File: src/rtl/datapath_pkg.sv
// Shared encodings, widths and state/class types for the 16-bit datapath controller.
package datapath_pkg;

  localparam int WIDTH  = 16;
  localparam int REGSEL = 3;

  localparam logic [2:0] OPC_MOV = 3'b110;
  localparam logic [2:0] OPC_ALU = 3'b101;

  localparam logic [1:0] OP_MOV_REG = 2'b00;
  localparam logic [1:0] OP_MOV_IMM = 2'b10;

  localparam logic [1:0] ALU_ADD = 2'b00;
  localparam logic [1:0] ALU_CMP = 2'b01;
  localparam logic [1:0] ALU_AND = 2'b10;
  localparam logic [1:0] ALU_MVN = 2'b11;

  typedef enum logic [2:0] {
    WAIT,
    DECODE,
    GETA,
    GETB,
    ALU,
    WREG,
    WIMM
  } state_t;

  typedef enum logic [2:0] {
    CLS_ILLEGAL,
    CLS_MOV_IMM,
    CLS_MOV_REG,
    CLS_ADD,
    CLS_CMP,
    CLS_AND,
    CLS_MVN
  } instr_class_t;

endpackage

File: src/rtl/instr_decoder.sv
// Combinational split of the latched instruction word into register fields,
// sign-extended immediate and an instruction class.
module instr_decoder
  import datapath_pkg::*;
#(
  parameter int WIDTH  = datapath_pkg::WIDTH,
  parameter int REGSEL = datapath_pkg::REGSEL
) (
  input  logic [WIDTH-1:0]  ir,
  output logic [1:0]        op,
  output logic [REGSEL-1:0] rn,
  output logic [REGSEL-1:0] rd,
  output logic [REGSEL-1:0] rm,
  output logic [1:0]        sh,
  output logic [WIDTH-1:0]  imm_sext,
  output instr_class_t      cls,
  output logic              illegal
);

  logic [2:0] opcode;

  assign opcode   = ir[15:13];
  assign op       = ir[12:11];
  assign rn       = ir[10:8];
  assign rd       = ir[7:5];
  assign sh       = ir[4:3];
  assign rm       = ir[2:0];
  assign imm_sext = {{(WIDTH-8){ir[7]}}, ir[7:0]};

  // Only the six listed opcode/op pairs are legal; everything else falls to CLS_ILLEGAL.
  always_comb begin
    cls = CLS_ILLEGAL;
    case (opcode)
      OPC_MOV: begin
        if (op == OP_MOV_IMM)      cls = CLS_MOV_IMM;
        else if (op == OP_MOV_REG) cls = CLS_MOV_REG;
      end
      OPC_ALU: begin
        case (op)
          ALU_ADD: cls = CLS_ADD;
          ALU_CMP: cls = CLS_CMP;
          ALU_AND: cls = CLS_AND;
          ALU_MVN: cls = CLS_MVN;
          default: cls = CLS_ILLEGAL;
        endcase
      end
      default: cls = CLS_ILLEGAL;
    endcase
  end

  assign illegal = (cls == CLS_ILLEGAL);

endmodule

File: src/rtl/datapath_controller.sv
// Moore controller: latches one instruction under the s/w handshake and
// sequences the datapath strobes; every output decodes from state and IR.
module datapath_controller
  import datapath_pkg::*;
#(
  parameter int WIDTH  = datapath_pkg::WIDTH,
  parameter int REGSEL = datapath_pkg::REGSEL
) (
  input  logic              clk,
  input  logic              reset_n,
  input  logic              s,
  input  logic [WIDTH-1:0]  instr,
  output logic              w,
  output logic              done,
  output logic              err,
  output logic [REGSEL-1:0] readnum,
  output logic [REGSEL-1:0] writenum,
  output logic              loada,
  output logic              loadb,
  output logic              loadc,
  output logic              loads,
  output logic              write,
  output logic              vsel,
  output logic              asel,
  output logic              bsel,
  output logic [1:0]        shift,
  output logic [1:0]        ALUop,
  output logic [WIDTH-1:0]  datapath_in
);

  state_t            state, state_next;
  logic [WIDTH-1:0]  ir;
  logic [1:0]        op;
  logic [REGSEL-1:0] rn, rd, rm;
  logic [1:0]        sh;
  logic [WIDTH-1:0]  imm_sext;
  instr_class_t      cls;
  logic              illegal;

  instr_decoder #(
    .WIDTH  (WIDTH),
    .REGSEL (REGSEL)
  ) u_decoder (
    .ir       (ir),
    .op       (op),
    .rn       (rn),
    .rd       (rd),
    .rm       (rm),
    .sh       (sh),
    .imm_sext (imm_sext),
    .cls      (cls),
    .illegal  (illegal)
  );

  // IR only loads on the accept edge, so s pulses mid-instruction cannot disturb it.
  always_ff @(posedge clk or negedge reset_n) begin
    if (!reset_n) begin
      state <= WAIT;
      ir    <= '0;
    end else begin
      state <= state_next;
      if (state == WAIT && s) ir <= instr;
    end
  end

  always_comb begin
    state_next  = state;
    w           = 1'b0;
    done        = 1'b0;
    err         = 1'b0;
    readnum     = '0;
    writenum    = '0;
    loada       = 1'b0;
    loadb       = 1'b0;
    loadc       = 1'b0;
    loads       = 1'b0;
    write       = 1'b0;
    vsel        = 1'b0;
    asel        = 1'b0;
    bsel        = 1'b0;
    shift       = 2'b00;
    ALUop       = 2'b00;
    datapath_in = '0;

    case (state)
      WAIT: begin
        w = 1'b1;
        if (s) state_next = DECODE;
      end
      DECODE: begin
        if (illegal) begin
          err        = 1'b1;
          state_next = WAIT;
        end else if (cls == CLS_MOV_IMM) begin
          state_next = WIMM;
        end else if (cls == CLS_MOV_REG || cls == CLS_MVN) begin
          state_next = GETB;
        end else begin
          state_next = GETA;
        end
      end
      GETA: begin
        readnum    = rn;
        loada      = 1'b1;
        state_next = GETB;
      end
      GETB: begin
        readnum    = rm;
        loadb      = 1'b1;
        state_next = ALU;
      end
      // MOV-reg passes B through the adder with a zeroed A operand.
      ALU: begin
        shift = sh;
        if (cls == CLS_MOV_REG) begin
          asel  = 1'b1;
          ALUop = ALU_ADD;
        end else begin
          ALUop = op;
        end
        if (cls == CLS_CMP) begin
          loads      = 1'b1;
          done       = 1'b1;
          state_next = WAIT;
        end else begin
          loadc      = 1'b1;
          state_next = WREG;
        end
      end
      WREG: begin
        writenum   = rd;
        write      = 1'b1;
        done       = 1'b1;
        state_next = WAIT;
      end
      WIMM: begin
        datapath_in = imm_sext;
        vsel        = 1'b1;
        writenum    = rn;
        write       = 1'b1;
        done        = 1'b1;
        state_next  = WAIT;
      end
      default: state_next = WAIT;
    endcase
  end

endmodule
File: config.mk
export PLATFORM = ihp-sg13g2
export DESIGN_NAME = datapath_controller
export DESIGN_NICKNAME = d
export VERILOG_FILES = /design/src/rtl/datapath_pkg.sv /design/src/rtl/instr_decoder.sv /design/src/rtl/datapath_controller.sv
export SDC_FILE = /design/constraint.sdc
export NUM_CORES = 1
export LEC_CHECK = 0
export ABC_AREA = 1
export BUFFER_PORTS_ARGS = -buffer_cell sg13g2_buf_2
export CAP_MARGIN = 20
export CORE_MARGIN = 24
export CORE_UTILIZATION = 50
export DETAILED_ROUTE_END_ITERATION = 8
export PLACE_DENSITY = 0.92
export SETUP_SLACK_MARGIN = 0.15
export SYNTH_ARGS = -nofsm -noshare
export SYNTH_HDL_FRONTEND = slang
export SYNTH_HIERARCHICAL = 1
export SYNTH_SLANG_ARGS = --single-unit
File: constraint.sdc
create_clock -name clk -period 1.7 [get_ports clk]
set_input_delay 0.085 -clock clk [delete_from_list [all_inputs] [get_ports clk]]
set_output_delay 0.085 -clock clk [all_outputs]
set_load 0.02 [all_outputs]
==> results_dict.tcl, run 1 <==
set metrics [dict create \
    status "finished clean" \
    slew_headroom_pct 85.5 \
    core_area_um2 4350 \
    min_path_cells 3 \
    fmax_ghz 0.806 \
    crit_arrival_ns 1.16 \
    dpl.hpwl_mm 4.15 \
    post-route-period-util_pct 72.9 \
    critPathLaunchType "flip-flop" \
    ys_warn_count 4 \
    hold_violations 0 \
    vias_per_cell 4.95 \
    syn_nets 210 \
    r2r_start "state[0]" \
    port_buffers 54 \
    final_common_cell "buf_2" \
    grt_pass1_vias 1114 \
    place_ws_ns 0.664 \
    grt_pass1_wl_mm 7.38 \
    p_leak_nw 118 \
    path_max_fanout 5 \
    io_pins 56 \
    wl_per_cell_um 21.4 \
    drv_fanout 0 \
    ir_worst_vdd_uv 3780 \
    maxCapViolations 0 \
    diodes 0 \
    synth_top_area_share_pct 40.1 \
    initial_utilization_pct 53.4 \
    cts_tree "built" \
    grt.metal4_usage_pct 0 \
    worst_pin_slew_ns 0.364 \
    drtIter0Drc 96 \
    rsz0062_at_grt "false" \
    post-route-min-period_ns 1.24 \
    cp.required_ns 1.62 \
    synth_seq_cells 19 \
    clk_pin_slew_ns 0.06 \
    grt_overflow_total 0 \
    syn_to_final_growth_pct 14.2 \
    crit_family "simple AND/OR/NAND/NOR gates" \
    critPathSlowestCell "nor3_1" \
    regToRegEndpoint "ir[0]" \
    report.final.slew_viol_count 0 \
    cts-root-buf "buf_2" \
    power_density_nw_per_um2 689 \
    cts.htree.levels 2 \
    final_cell_mix "buf_2 (59), inv_1 (31), nand2_1 (29)" \
    cts_max_path_buffers 2 \
    top_usage_layer "Metal2" \
    synth_area_um2 2320 \
    critPathBufInv 2 \
    fin_cells 226 \
    rows 17 \
    drt-total-wl_mm 4.84 \
    setup_viol 0 \
    die_h_um 116 \
    antenna_found_initial 0 \
    fin_nets 246 \
    ys_types 21 \
    ff2ff_setup_slack_ns 0.64 \
    tns_ns 0 \
    clock_latency_ns 0.19 \
    die_w_um 116 \
    place_congestion 0.551 \
    min_path_type "primary input to flip-flop" \
    use_metal2_pct 13.5 \
    vias 1119 \
    setup_ws_ns 0.460 \
    cts_inserted_buffers 5 \
    grt_usage_pct 5.01 \
    cts_hold_buf 0 \
    cts.sinks 19 \
    grt_use_metal3_pct 7.28 \
    max_stage_delay_ns 0.32 \
    dp.cells 220 \
    syn_avg_cell_area_um2 12.2 \
    synth.area.top_cells "dfrbpq_1 (40%), buf_1 (9.4%), o21ai_1 (9.4%)" \
    seq_area_frac_synth_pct 40.1 \
    synth_ff_type "dfrbpq_1" \
    holdCritStartpoint "instr[5]" \
    hold_end "ir[5]" \
    cts-resized-gates 0 \
    synth_area_leader_cell "dfrbpq_1" \
    grt_max_degree 9 \
    ant_nets 0 \
    layout-drive-gt1-share_pct 30.5 \
    r2r_cells 6 \
    drc_errors 0 \
    end_kind "output port" \
    design.die.area_um2 13500 \
    cts_setup_buffers 0 \
    nWellTaps 0 \
    synthCells 191 \
    crit_chain "inv_1 > nor3_1 > nand2_1 > o21ai_1 > buf_2" \
    startpoint "state[0]" \
    skew_ns 0.00694 \
    critPathKind "flip-flop to output port" \
    dr.pass1.iters 4 \
]
==> how the worst max path moves through the flow <==
stage | to | cells after the start
floorplan | state[2] | 10
global placement | state[2] | 10
detailed placement | ir[0] | 6
CTS | writenum[0] | 6
global route | readnum[2] | 5
finish | readnum[0] | 5
==> area by class of cell <==
type	instances	area (um^2)
Clock buffer	5	45.4
Clock inverter	1	5.44
Fill cell	253	1700
Inverter	34	200
Multi-Input combinational cell	103	909
Sequential cell	19	931
Tie cell	1	7.26
Timing Repair Buffer	63	555
==> worst min-delay path, delay by kind of cell <==
| family | cells | cell delay, ns |
|---|---|---|
| AOI/OAI and AO/OA | 1 | 0.05 |
| buffers and inverters | 2 | 0.09 |
==> synth_stat cells, types with 2 or more instances <==
| library cell | instances |
|---|---|
| a21oi_1 | 4 |
| and2_1 | 2 |
| and3_1 | 2 |
| buf_1 | 30 |
| buf_4 | 4 |
| dfrbpq_1 | 19 |
| inv_1 | 30 |
| inv_2 | 2 |
| inv_4 | 2 |
| nand2_1 | 29 |
| nand2_2 | 2 |
| nand3_1 | 4 |
| nor2_1 | 8 |
| nor2b_1 | 19 |
| nor3_1 | 3 |
| nor3_2 | 3 |
| o21ai_1 | 24 |
==> per-layer routing <==
layer / routed length, um / share of wire, % / up-vias
Metal5: 0 / 0 / -
Metal4: 55 / 1.1 / 0
Metal3: 2130 / 44 / 17
Metal2: 2650 / 55 / 463
Metal1: - / - / 639
==> kinds of logic after synthesis <==
group                  after synthesis  share of synthesized area (%)
other                                1                          0.313
AND/OR/NAND/NOR                     74                           27.6
buffers and inverters               68                           20.5
AO/OA/AOI/OAI                       28                           10.9
flip-flops                          19                           40.1
XOR/XNOR                             1                          0.625
==> registers in the layout, summed over array words and instances, names as in the netlist <==
register  flops
state         3
ir           16
==> report_power, final <==
| group | total (W) | internal [W] | switching [W] |
|---|---|---|---|
| clock | 0.000152 | 0.0000602 | 0.0000915 |
| sequential | 0.00102 | 0.000893 | 0.000127 |
| combinational | 0.000656 | 0.000291 | 0.000365 |
| total | 0.00183 | 0.00124 | 0.000583 |
==> through the flow <==
stage	hold slack, ns	utilization, %	cell area [um^2]	total power [W]
2_1_floorplan	0.182	-	2320	0.00161
3_3_place_gp	0.261	59.8	2600	0.00166
3_5_place_dp	0.261	59.8	2600	0.00169
4_1_cts	0.0636	61.0	2650	0.00183
5_1_grt	0.0484	61.0	2650	0.00194
6_report	0.0664	61.0	2650	0.00183
Power figures use the tool's default switching activity.
==> inputs of run 2 (changes only) <==
Settings changed: ABC_AREA 1 to 0, CORE_UTILIZATION 50 to 45, PLACE_DENSITY 0.92 to 0.88.
Clock period 1.7 ns to 1.1 ns, I/O delays scaled along.
==> run 2 against run 1 <==
Against the previous run: the run now ends with negative setup slack unresolved; count of clock-buffer cells in the layout is 2 higher; sequential power is 62% higher; die area is 6.8% higher; global-route usage is 0.29 points higher; synthesized cell count is 19% lower; area after synthesis is 0.62% higher; via count is 2.3% lower; non-clock buffer count is 31 higher; critical path depth is 4 higher; largest power group is now combinational cells; register-to-register slack worse by 0.69 ns.
==> results_dict.tcl, run 2 <==
set metrics [dict create \
    critPathLaunchType "flip-flop" \
    nWellTaps 0 \
    skew_ns 0.00204 \
    cts-root-buf "buf_4" \
    drc_errors 0 \
    syn_to_final_growth_pct 45.8 \
    critPathSlowestCell "dfrbpq_2" \
    grt_overflow_total 0 \
    antenna_found_initial 0 \
    drv_fanout 0 \
    grt_pass1_wl_mm 8.10 \
    grt_pass1_vias 1184 \
    synth_seq_cells 19 \
    slew_headroom_pct 90.6 \
    die_h_um 120 \
    r2r_cells 11 \
    ff2ff_setup_slack_ns -0.05 \
    core_area_um2 4900 \
    vias_per_cell 4.95 \
    final_common_cell "buf_2" \
    path_max_fanout 3 \
    p_leak_nw 134 \
    post-route-period-util_pct 110 \
    maxCapViolations 0 \
    hold_end "ir[1]" \
    seq_area_frac_synth_pct 39.8 \
    holdCritStartpoint "instr[1]" \
    report.final.slew_viol_count 0 \
    end_kind "output port" \
    place_congestion 0.563 \
    setup_viol 7 \
    seq_area_um2 940 \
    crit_arrival_ns 1.16 \
    whs_ns 0.0528 \
    tns_ns -0.482 \
    r2r_start "ir[13]" \
    max_stage_delay_ns 0.19 \
    cts_inserted_buffers 5 \
    regToRegEndpoint "state[2]" \
    power_density_nw_per_um2 1100 \
    critPathKind "flip-flop to output port" \
    post-route-min-period_ns 1.21 \
    min_path_type "primary input to flip-flop" \
    die_w_um 120 \
    syn_avg_cell_area_um2 15.2 \
    critPathBufInv 3 \
    drtIter0Drc 86 \
    rows 18 \
    synth.area.top_cells "dfrbpq_1 (40%), buf_1 (9.3%), and2_1 (9.3%)" \
    drt-total-wl_mm 5.68 \
    cp.required_ns 1.04 \
    fin_area_um2 3410 \
    multi_input_area_um2 1090 \
    synth_area_leader_cell "dfrbpq_1" \
    ant_nets 0 \
    cts_max_path_buffers 2 \
    ys_warn_count 4 \
    final_cell_mix "buf_2 (37), buf_1 (28), buf_8 (26)" \
    placed_cell_area_um2 2590 \
    dpl.hpwl_mm 4.01 \
    cts.htree.levels 2 \
    fmax_ghz 0.825 \
    synth_top_area_share_pct 39.8 \
    port_buffers 54 \
    ir_worst_vdd_uv 10700 \
    top_register "ir" \
    setup_ws_ns -0.112 \
    syn_nets 173 \
    cts_tree "built" \
    crit_chain "buf_1 > nor2b_2 > a21oi_1 > nor3_2 > buf_2 > nor3_2 > and2_2 > or2_1 > buf_2" \
    worst_pin_slew_ns 0.237 \
    layout-drive-gt1-share_pct 50.7 \
    hold_violations 0 \
    io_pins 56 \
    fin_cells 221 \
    wl_per_cell_um 25.7 \
    vias 1093 \
    rsz0062_at_grt "true" \
    dr.pass1.iters 4 \
    nFillCells 218 \
    ys_types 26 \
    synthCells 154 \
    yosys-top-cells-count "buf_1 (30), and2_1 (24), dfrbpq_1 (19)" \
    grt_max_degree 9 \
    largest_reg_flops 16 \
    place_ws_ns 0.0394 \
    crit_family "simple AND/OR/NAND/NOR gates" \
    grt_usage_pct 5.30 \
    clk_pin_slew_ns 0.04 \
    synth_ff_type "dfrbpq_1" \
    min_path_cells 2 \
    cts.sinks 19 \
    synth_area_um2 2340 \
    clock_latency_ns 0.19 \
    diodes 0 \
    reg_top3 "ir x16, state x3" \
    failed_checks "negative setup slack" \
    design.die.area_um2 14400 \
    dp.cells 187 \
    status "finished with violations" \
    fin_nets 239 \
    initial_utilization_pct 47.7 \
    yosysMostFrequentCell "buf_1" \
]
run 2: changes by cell type after synthesis, moves of 10 or more:
cell and delta:
mux2_1 +10, and2_1 +22, nand2_1 -23, o21ai_1 -19, inv_1 -24, nor2b_1 -16
run 2: final cells by class:
| type | instances | area share [%] |
|---|---|---|
| timing repair buffer | 94 | 36.4 |
| sequential | 19 | 27.6 |
| inverter | 7 | 1.22 |
| multi-input combinational | 92 | 31.8 |
| tie | 1 | 0.213 |
| clock buffer | 7 | 2.56 |
| clock inverter | 1 | 0.160 |
run 2: repair_timing:
item	4_1_cts	5_1_grt
hold buffers	0	0
endpoints found under the setup margin	38	51
hold endpoints to repair	0	0
setup buffers	16	10
gates cloned	0	0
pin swaps	9	8
gates resized for setup	40	24
run 2: worst register-to-register path: stages, from the launching register on:
cell,delay (ns)
dfrbpq_2,0.19
buf_1,0.08
nor2b_2,0.07
a21oi_1,0.09
nor3_2,0.11
buf_2,0.10
buf_1,0.06
buf_1,0.06
inv_1,0.04
nor4_2,0.09
nor2_1,0.06
o21ai_1,0.08
run 2: logic make-up after synthesis:
group                  Yosys count  share of synthesized area, %
AO/OA/AOI/OAI                   14                          5.66
buffers and inverters           42                          17.0
flip-flops                      19                          39.8
multiplexers                    16                          12.9
other                            1                         0.311
AND/OR/NAND/NOR                 62                          24.3
run 2: metal layers:
layer | GRT usage [%] | up-vias | wire [um]
Metal3 | 8.40 | 12 | 2370
Metal1 | - | 617 | -
Metal4 | 0 | 0 | 74
Metal5 | 0 | - | 0
Metal2 | 13.3 | 464 | 3230
run 2: worst max path at each step:
stage               slack, ns  startpoint  depth (start not counted)  endpoint
floorplan                0.12    state[1]                          5    ir[11]
global placement         0.08      ir[14]                          8  ALUop[0]
detailed placement       0.04      ir[13]                          8  ALUop[1]
CTS                     -0.09      ir[13]                          8  ALUop[0]
global route            -0.20      ir[13]                          8      done
finish                  -0.11      ir[13]                          9      done
run 2: through the flow:
step / total power [W] / utilization (%)
6_report: 0.00376 / 69.6
2_1_floorplan: 0.00283 / -
3_3_place_gp: 0.00290 / 52.8
4_1_cts: 0.00350 / 64.6
5_1_grt: 0.00399 / 69.6
3_5_place_dp: 0.00293 / 52.8
run 2: power breakdown:
| group | internal [W] | total, W | switching [W] |
|---|---|---|---|
| Combinational | 0.000974 | 0.00176 | 0.000788 |
| Clock | 0.000190 | 0.000350 | 0.000160 |
| Sequential | 0.00143 | 0.00165 | 0.000215 |
==> inputs of run 3 (changes only) <==
Settings changed: ABC_AREA 0 to 1, GPL_ROUTABILITY_DRIVEN from default to 0.
==> run 3 against run 2 <==
Against the previous run: count of clock-buffer cells in the layout down 2; core utilization is 8.8 points higher; power up 3.8%; the run still ends with negative setup slack unresolved.
==> results_dict.tcl, run 3 (synthesis gave the netlist of run 1 again) <==
set metrics [dict create \
    status "finished with violations" \
    failed_checks "negative setup slack" \
    skew_ns 0.00290 \
    cp.required_ns 1.16 \
    critPathSlowestCell "dfrbpq_2" \
    layout-drive-gt1-share_pct 51.3 \
    r2r_cells 11 \
    reg_top3 "ir x16, state x3" \
    syn_to_final_growth_pct 64.1 \
    drv_fanout 0 \
    drt-total-wl_mm 6.69 \
    postLayoutCoreUtil_pct 78.3 \
    grt_overflow_total 0 \
    ant_nets 0 \
    p_leak_nw 114 \
    nWellTaps 0 \
    die_h_um 120 \
    metal2Wirelength_mm 3.81 \
    design.die.area_um2 14400 \
    post-route-period-util_pct 103 \
    cts.sinks 19 \
    ff2ff_setup_slack_ns -0.04 \
    antenna_found_initial 0 \
    hold_violations 0 \
    rsz0062_at_grt "true" \
    crit_arrival_ns 1.19 \
    fmax_ghz 0.880 \
    vias_per_cell 5.18 \
    regToRegEndpoint "state[0]" \
    clock_latency_ns 0.19 \
    port_buffers 54 \
    drc_errors 0 \
    cts_inserted_buffers 5 \
    crit_cells 11 \
    startpoint "ir[14]" \
    diodes 0 \
    worst_pin_slew_ns 0.235 \
    grt_max_degree 9 \
    dr.pass1.iters 4 \
    crit_family "buffers and inverters" \
    nFillCells 189 \
    min_path_type "primary input to flip-flop" \
    report.final.slew_viol_count 0 \
    total_power_w 0.00390 \
    crit_path_end "state[0]" \
    cts-root-buf "buf_4" \
    grt_usage_pct 5.52 \
    routed-wl-metal3_mm 2.53 \
    cts_max_path_buffers 2 \
    maxCapViolations 0 \
    dpl.hpwl_mm 4.16 \
    critPathKind "flip-flop to flip-flop" \
    vias 1415 \
    routed.top_layer "Metal5" \
    grt_pass1_vias 1299 \
    final_cell_mix "buf_2 (38), buf_8 (34), buf_1 (34)" \
    power_density_nw_per_um2 1020 \
    cts.htree.levels 2 \
    cts_hold_buf 0 \
    place_ws_ns 0.107 \
    critPathMostFrequentCell "buf_1" \
    core_area_um2 4870 \
    post-route-min-period_ns 1.14 \
    die_w_um 120 \
    whs_ns 0.0338 \
    grt_pass1_wl_mm 8.57 \
    setup_ws_ns -0.0364 \
    io_pins 56 \
    max_stage_delay_ns 0.20 \
    cts_tree "built" \
    initial_utilization_pct 47.7 \
    dp.cells 222 \
    wl_metal4_um 332 \
    r2r_start "ir[14]" \
    path_max_fanout 3 \
    wl_per_cell_um 24.5 \
    fin_nets 293 \
    largest_reg_flops 16 \
    critPathBufInv 7 \
    end_kind "flip-flop" \
    slew_headroom_pct 90.6 \
    critPathLaunchType "flip-flop" \
    drtIter0Drc 58 \
    fin_cells 273 \
    setup_viol 7 \
    crit_chain "inv_4 > nand3_1 > buf_1 > buf_1 > buf_1 > buf_1 > and2_1 > buf_2 > inv_2 > nand3_1 > a21oi_1" \
    final_common_cell "buf_2" \
    ir_worst_vdd_uv 11200 \
    clk_pin_slew_ns 0.04 \
    top_register "ir" \
    rows 18 \
]
run 3: cell types whose count changed in the layout (fill, tap and decap cells not counted), moves of 7 or more:
| cell | before | now |
|---|---|---|
| and2_1 | 16 | 2 |
| and2_2 | 8 | 0 |
| buf_8 | 26 | 34 |
| inv_1 | 6 | 22 |
| mux2_1 | 10 | 0 |
| nand2_1 | 4 | 21 |
| nand2_2 | 3 | 10 |
| nor2b_2 | 4 | 14 |
| o21ai_1 | 5 | 24 |
run 3: where the power goes:
part,total [W],internal [W],switching [W]
Combinational,0.00197,0.00111,0.000855
Sequential,0.00161,0.00141,0.000205
Clock,0.000326,0.000170,0.000156
run 3: metrics by stage:
step	TNS, ns	area (um^2)
after global placement	0	2640
after CTS	-0.0193	3160
after global routing	-0.894	3810
final	-0.160	3810
after floorplan	0	2330
after detailed placement	0	2640
run 3: tightest hold or removal path, cell delays in order:
cell and delay [ns]:
buf_2 0.06, inv_1 0.03, o21ai_1 0.05
run 3: repair_timing:
item | in CTS | in global routing
gates resized for setup | 44 | 62
endpoints found under the hold margin | 0 | 0
pin swaps | 18 | 24
setup buffers | 25 | 20
endpoints found under the setup margin | 36 | 46
gates cloned | 0 | 0
run 3: per-layer routing:
layer	track usage (%)	vias up
Metal3	8.43	56
Metal4	0.0995	2
Metal5	0	-
Metal2	14.3	623
Metal1	-	734
run 3: layout make-up:
cell class	instances	area, um^2	share of cell area (%)
flip-flops and latches	19	943	24.8
repair buffers	110	1510	39.7
clock inverters	1	5.44	0.143
multi-input cells	103	1040	27.3
inverters	34	230	6.04
clock buffers	5	72.6	1.90
tie cells	1	7.26	0.190
run 3: worst min-delay path by stage:
stage	slack, ns	endpoint	startpoint	cells after the start
3_5_place_dp	0.23	ir[12]	instr[12]	3
2_1_floorplan	0.15	ir[0]	reset_n	0
3_3_place_gp	0.23	ir[10]	instr[10]	3
4_1_cts	0.03	ir[5]	instr[5]	3
6_report	0.03	ir[7]	instr[7]	3
5_1_grt	0.03	ir[15]	instr[15]	3
